## config.mk

```make
export PLATFORM = ihp-sg13g2
export DESIGN_NAME = dm_port_arbiter
export DESIGN_NICKNAME = d
export VERILOG_FILES = /design/src/rtl/dm_port_arbiter.sv
export SDC_FILE = /design/constraint.sdc
export NUM_CORES = 1
export LEC_CHECK = 0
export BUFFER_PORTS_ARGS = -buffer_cell sg13g2_buf_2
export CAP_MARGIN = 25
export CORE_UTILIZATION = 30
export DETAILED_ROUTE_END_ITERATION = 8
export HOLD_SLACK_MARGIN = 0.02
export PLACE_DENSITY_LB_ADDON = 0.3
export SYNTH_ARGS = -nofsm -noshare
export SYNTH_HDL_FRONTEND = slang
export SYNTH_SLANG_ARGS = --single-unit
```

## constraint.sdc

```tcl
create_clock -name clk -period 0.8 [get_ports clk]
set_input_delay 0.08 -clock clk [delete_from_list [all_inputs] [get_ports clk]]
set_output_delay 0.08 -clock clk [all_outputs]
set_load 0.01 [all_outputs]
```

## src/rtl/dm_port_arbiter.sv

```systemverilog
// dm_port_arbiter: shares a single-port 1-cycle-latency data memory between the
// pipeline MEM stage (P) and the loader/debug engine (L).
//   clk, reset                  : clock, asynchronous active-high reset
//   p_req/p_we/p_addr/p_wdata   : pipeline request
//   p_stall/p_rdata/p_rvalid    : pipeline hold and read return
//   l_req/l_we/l_lock/l_addr/l_wdata : loader request (l_lock extends a granted burst)
//   l_gnt/l_rdata/l_rvalid      : loader grant and read return
//   mem_en/mem_we/mem_addr/mem_din/mem_dout : memory pins
module dm_port_arbiter #(
    parameter int AW = 16,
    parameter int DW = 16,
    parameter int STARVE_MAX = 4
) (
    input  logic          clk,
    input  logic          reset,
    input  logic          p_req,
    input  logic          p_we,
    input  logic [AW-1:0] p_addr,
    input  logic [DW-1:0] p_wdata,
    output logic          p_stall,
    output logic [DW-1:0] p_rdata,
    output logic          p_rvalid,
    input  logic          l_req,
    input  logic          l_we,
    input  logic          l_lock,
    input  logic [AW-1:0] l_addr,
    input  logic [DW-1:0] l_wdata,
    output logic          l_gnt,
    output logic [DW-1:0] l_rdata,
    output logic          l_rvalid,
    output logic          mem_en,
    output logic          mem_we,
    output logic [AW-1:0] mem_addr,
    output logic [DW-1:0] mem_din,
    input  logic [DW-1:0] mem_dout
);
    localparam logic [1:0] OWN_NONE = 2'd0;
    localparam logic [1:0] OWN_P = 2'd1;
    localparam logic [1:0] OWN_L = 2'd2;
    localparam logic [3:0] STARVE_LIM = 4'(STARVE_MAX);

    logic [3:0] starve_cnt;
    logic       locked;
    logic [1:0] rd_owner;
    logic       grant_p;
    logic       grant_l;

    // L wins when its burst is locked, when it is alone, or when P has won too often
    always_comb begin
        grant_l = l_req & (locked | ~p_req | (starve_cnt >= STARVE_LIM));
        grant_p = p_req & ~grant_l;
    end

    always_comb begin
        mem_en   = grant_p | grant_l;
        mem_we   = grant_l ? l_we : grant_p & p_we;
        mem_addr = grant_l ? l_addr : grant_p ? p_addr : '0;
        mem_din  = grant_l ? l_wdata : grant_p ? p_wdata : '0;
        p_stall  = p_req & ~grant_p;
        l_gnt    = grant_l;
    end

    always_ff @(posedge clk or posedge reset) begin
        if (reset) begin
            starve_cnt <= '0;
            locked     <= 1'b0;
            rd_owner   <= OWN_NONE;
        end else begin
            if (grant_l)
                starve_cnt <= '0;
            else if (grant_p & l_req & (starve_cnt != 4'hF))
                starve_cnt <= starve_cnt + 4'd1;
            locked   <= grant_l & l_lock;
            rd_owner <= (grant_l & ~l_we) ? OWN_L : (grant_p & ~p_we) ? OWN_P : OWN_NONE;
        end
    end

    // Fixed 1-cycle memory latency: the single owner tag steers this cycle's mem_dout
    always_comb begin
        p_rvalid = rd_owner == OWN_P;
        l_rvalid = rd_owner == OWN_L;
        p_rdata  = p_rvalid ? mem_dout : '0;
        l_rdata  = l_rvalid ? mem_dout : '0;
    end
endmodule
```

# Word-level counts from Yosys, hierarchy flattened
# Cells that the tools add are included.
word_totals:
  inputBits: 87
  output_inout_bits: 70
  wordCells: 37
  regBits: 7
op_classes:
  eq_ne: 3
  n_bitwise: 17
  muxes: 11
  add_sub_neg: 1
  magnitude_cmp: 1
  reduce_logical: 1
ops:
  columns: ["cell", "count"]
  rows:
  - ["$mux 16", 6]
  - ["$and 1x1->1", 9]
  - ["$mux 4", 2]
  - ["$not 1->1", 5]
  - ["$add 4x1->4 const B", 1]
  - ["$ge 4x3->1 const B", 1]
  - ["$ne 4x4->1 const B", 1]
  - ["$or 1x1->1", 3]
  - ["$eq 2x1->1 const B", 1]
  - ["$eq 2x2->1 const B", 1]
  - ["$mux 1", 2]
  - ["$mux 2", 1]
  - ["$reduce_bool 2->1", 1]

# Longest topological paths before layout
logic_depth:
  word_depth: 10
  mapped_depth: 6
  depth_no_buf: 3

# Worst setup path after synthesis
# OpenSTA, ideal clock, no wires.
synth_timing:
  kind: "register -> output"
  start: "register starve_cnt[3]"
  end: "output port mem_addr[0]"
  path_buffers: 2
  stages_incl_launch_ff: 6
  arrival_time_ps: 756
  setup_slack_ps: -36
  required_ps: 720
  cell_sequence: "dfrbpq_1 -> or2_1 -> o21ai_1 -> buf_8 -> buf_16 -> mux2_1"
synth_via:
  elab_chain_cells: 7
synth_rtl:
  columns: ["element", "line_no", "text"]
  rows:
  - ["start, declared", "42", "logic [3:0] starve_cnt;"]
  - ["start signal, assigned", "72", "starve_cnt <= starve_cnt + 4'd1;"]
  - ["$ge 4x3->1 *", "50", "grant_l = l_req & (locked | ~p_req | (starve_cnt >= STARVE_LIM));"]
  - ["$or 1x1->1 *", "50", null]
  - ["$and 1x1->1 *", "50", null]
  - ["$not 1->1", "51", "grant_p = p_req & ~grant_l;"]
  - ["$and 1x1->1", "51", null]
  - ["$mux 16", "57", "mem_addr = grant_l ? l_addr : grant_p ? p_addr : '0;"]
  - ["$mux 16 *", "57", null]
  - ["end, declared", "33", "output logic [AW-1:0] mem_addr,"]
# Mark *: on every way between the ends. The rest lies on a longest branch, timed or not.

# Final worst setup path
layout_timing:
  start: "register starve_cnt[3]"
  end: "output port mem_din[7]"
layout_via:
  elab_chain_cells: 7
layout_rtl:
  columns: ["element", "line_no", "text"]
  rows:
  - ["$ge 4x3->1 *", "50", null]
  - ["$or 1x1->1 *", "50", null]
  - ["$and 1x1->1 *", "50", null]
  - ["$not 1->1", "51", null]
  - ["$and 1x1->1", "51", null]
  - ["$mux 16", "58", "mem_din = grant_l ? l_wdata : grant_p ? p_wdata : '0;"]
  - ["$mux 16 *", "58", null]
  - ["end, declared", "34", "output logic [DW-1:0] mem_din,"]
# Marks and branches as above.

==> impl_metrics.py <==
metrics = {
    "timing": {
        "drv_slew": 0,
        "fin_crit_sh_pct": 147,
        "tightest_slew_ns": 0.194,
        "rsz0062_at_grt": "true",
        "hold-worst-slack_ns": 0.0387,
        "drv_fanout": 0,
        "fmax_mhz": 852,
        "finalHoldViolCount": 0,
        "finalClockSkew_ns": 0.000855,
        "period_needed_ns": 1.17,
        "layout_setup_ws_ns": -0.374,
        "slew_headroom_pct": 92.3,
        "finalSetupViolCount": 73,
    },
    "critical_path": {
        "critPathSlowestCell": "dfrbpq_1",
        "endpoint_kind": "output port",
        "worstPathArrival_ns": 1.09,
        "cp_num_buf_inv": 3,
        "worstPathRequired_ns": 0.72,
        "rr_worst_depth": 8,
        "crit_family": "buffers and inverters",
        "start_kind": "flop",
        "regToRegEndpoint": "starve_cnt[0]",
        "reg2reg_setup_slack_ns": -0.26,
        "cp_cell_sequence": "or2_1, o21ai_1, buf_4, buf_8, mux2_1, buf_2",
        "critPathLaunch": "starve_cnt[3]",
        "regToRegStartpoint": "starve_cnt[3]",
        "cp_max_fo": 8,
        "critical_path_class": "flop to output port",
        "cpPeakStageDelay_ns": 0.17,
    },
    "status": {
        "failed_checks": "setup timing",
        "status": "finished with violations",
    },
    "logic_synthesis": {
        "ys_seq_area_share_pct": 16.8,
        "ys_warn_count": 1,
        "synth_top_area_share_pct": 29.8,
        "ys.flop_type": "dfrbpq_1",
        "synth_most_common_cell": "and2_1",
        "synth_area_per_cell_sq_um": 14.5,
        "synthTopCellsByCount": "and2_1, mux2_1, dfrbpq_1, inv_1",
        "ys_ff_latch": 7,
        "synth_nets": 228,
        "synthCells": 141,
        "synth_top_area_cell": "and2_1",
        "syn-cell-area_sq_um": 2040,
        "ys_types": 20,
        "synth.area.top_cells": "and2_1, mux2_1, dfrbpq_1",
    },
    "final_layout": {
        "drive_gt1_share_pct": 57.8,
        "n_antenna_cell": 0,
        "final_cell_count_no_fill": 327,
        "n_fill_cell": 376,
        "seq_area_sq_um": 345,
        "final_util_pct": 59.0,
        "multi_input_area_sq_um": 1390,
        "area_growth_pct": 88.2,
        "finalNetCount": 415,
    },
    "routing": {
        "drt-initial-drc-count": 56,
        "drtPass1Iterations": 4,
        "final_antenna_net_count": 0,
        "vias": 1445,
        "drcViolationCount": 0,
        "vias_per_cell": 4.42,
        "drt-metal2-wl_microns": 4130,
        "wl_metal3_microns": 3980,
        "routed_wl_microns": 8150,
        "wl_per_cell_microns": 24.9,
        "routed-wl-metal4_microns": 34,
    },
    "floorplan": {
        "rows": 21,
        "die_h_microns": 118,
        "core_sq_um": 6520,
        "dieArea_sq_um": 13800,
        "tapCellCount": 0,
        "fp.dieW_microns": 118,
        "start_util_pct": 31.4,
        "io_pins": 157,
    },
    "placed_design": {
        "port_buffers": 156,
        "place_inst": 312,
        "dp_hpwl_microns": 7040,
        "gp_congestion": 0.629,
    },
    "cts": {
        "clkLatencyLatePin_ns": 0.16,
        "cts_tree": "done",
        "clock_path_buffers": 2,
        "numCtsBuffers": 3,
        "clockRootBuffer": "buf_4",
        "cts.sinks": 7,
        "htree_levels": 1,
        "hold_buffers": 0,
        "path_clk_slew_ns": 0.03,
    },
    "power_and_ir_drop": {
        "swShare_pct": 26.1,
        "p_int_mw": 1.40,
        "p_sw_mw": 0.494,
        "leakagePower_nw": 202,
        "ir_drop_mv": 8.76,
        "power_frac_comb_pct": 57.5,
        "power_density_nw_per_um2": 493,
        "pwr-share-seq_pct": 30.9,
        "pwr-share-clk_pct": 11.6,
        "fin_total_pwr_mw": 1.89,
    },
    "global_route": {
        "grt_use_metal4_pct": 0,
        "grt_first_pass_wirelength_microns": 11400,
        "grt_busiest_layer": "Metal2",
        "grt_util_metal2_pct": 17.6,
        "grt-ovfl-total": 0,
        "grt_start_max_net_pins": 9,
        "grt_use_metal3_pct": 13.2,
        "grt_pass1_vias": 1552,
        "antenna_found_initial": 0,
        "grt_usage_pct": 7.57,
    },
    "worst_hold_path": {
        "hold_class": "input port to flop",
        "hold_depth": 2,
        "worstHoldStart": "l_we",
        "hold_end": "rd_owner[1]",
    },
    "job": {
        "drv_cap": 0,
    },
}
==> placed cells by master (no fill, tap or decap), drive strengths merged, types with 2 or more instances in the layout <==
cell type | netlist | layout
nand2 | 2 | 2
mux2 | 33 | 33
dfrbpq | 7 | 7
nor2b | 3 | 3
and2 | 69 | 69
nand2b | 2 | 2
nor2 | 4 | 4
buf | 8 | 196
inv | 5 | 6
==> power by group through the flow <==
| stage | clock network [mW] | logic (mW) | registers [mW] |
|---|---|---|---|
| after floorplan | 0 | 0.565 | 0.585 |
| after global placement | 0 | 0.896 | 0.590 |
| after detailed placement | 0 | 0.902 | 0.591 |
| after CTS | 0.225 | 1.02 | 0.586 |
| after global routing | 0.244 | 1.16 | 0.594 |
| final | 0.219 | 1.09 | 0.586 |
==> area by class of cell <==
| type | count | area share, % |
|---|---|---|
| Clock buffer | 3 | 1.13 |
| Clock inverter | 1 | 0.142 |
| Inverter | 5 | 1.04 |
| Timing Repair Buffer | 193 | 52.5 |
| Sequential cell | 7 | 8.97 |
| Multi-Input combinational cell | 118 | 36.2 |
==> sequential cells by signal, summed over array words and instances, names as in the netlist <==
| name | flops |
|---|---|
| locked | 1 |
| starve_cnt | 4 |
| rd_owner | 2 |
==> timing repair <==
item | in CTS | in global routing
setup buffers | 8 | 3
pin swaps | 30 | 3
resized for setup | 22 | 13
endpoints found under the setup margin | 69 | 75
==> worst max-delay path by stage <==
stage          depth (start not counted)           end
2_1_floorplan                          5   mem_addr[0]
3_3_place_gp                           6    mem_din[1]
3_5_place_dp                           6  mem_addr[14]
4_1_cts                                6  mem_addr[10]
5_1_grt                                6    mem_din[7]
6_report                               6    mem_din[7]
==> per-stage QoR <==
step	worst slack, ns	instance area [sq um]	setup TNS, ns
4_1_cts	-0.347	3700	-14.05
2_1_floorplan	-0.0359	2040	-1.14
6_report	-0.374	3840	-15.30
3_5_place_dp	-0.171	3420	-5.94
3_3_place_gp	-0.159	3420	-5.47
5_1_grt	-0.410	3840	-18.31
==> kinds of logic (layout without fill, tap and decap cells) <==
logic type | count (synthesis) | in the layout | share of synthesized area, %
xor gates and xnor gates | 2 | 2 | 1.42
AOI/OAI and AO/OA | 1 | 1 | 0.444
muxes | 33 | 33 | 29.3
and+or+nand+nor | 82 | 82 | 36.7
buffers and inverters | 16 | 202 | 15.4
DFF | 7 | 7 | 16.8
==> layer usage <==
metal   share of wire (%)  vias to the layer above
Metal1                  -                      827
Metal2                 51                      608
Metal3                 49                       10
Metal4               0.42                        0
Metal5                  0                        -
(Power assumes the default switching activity.)
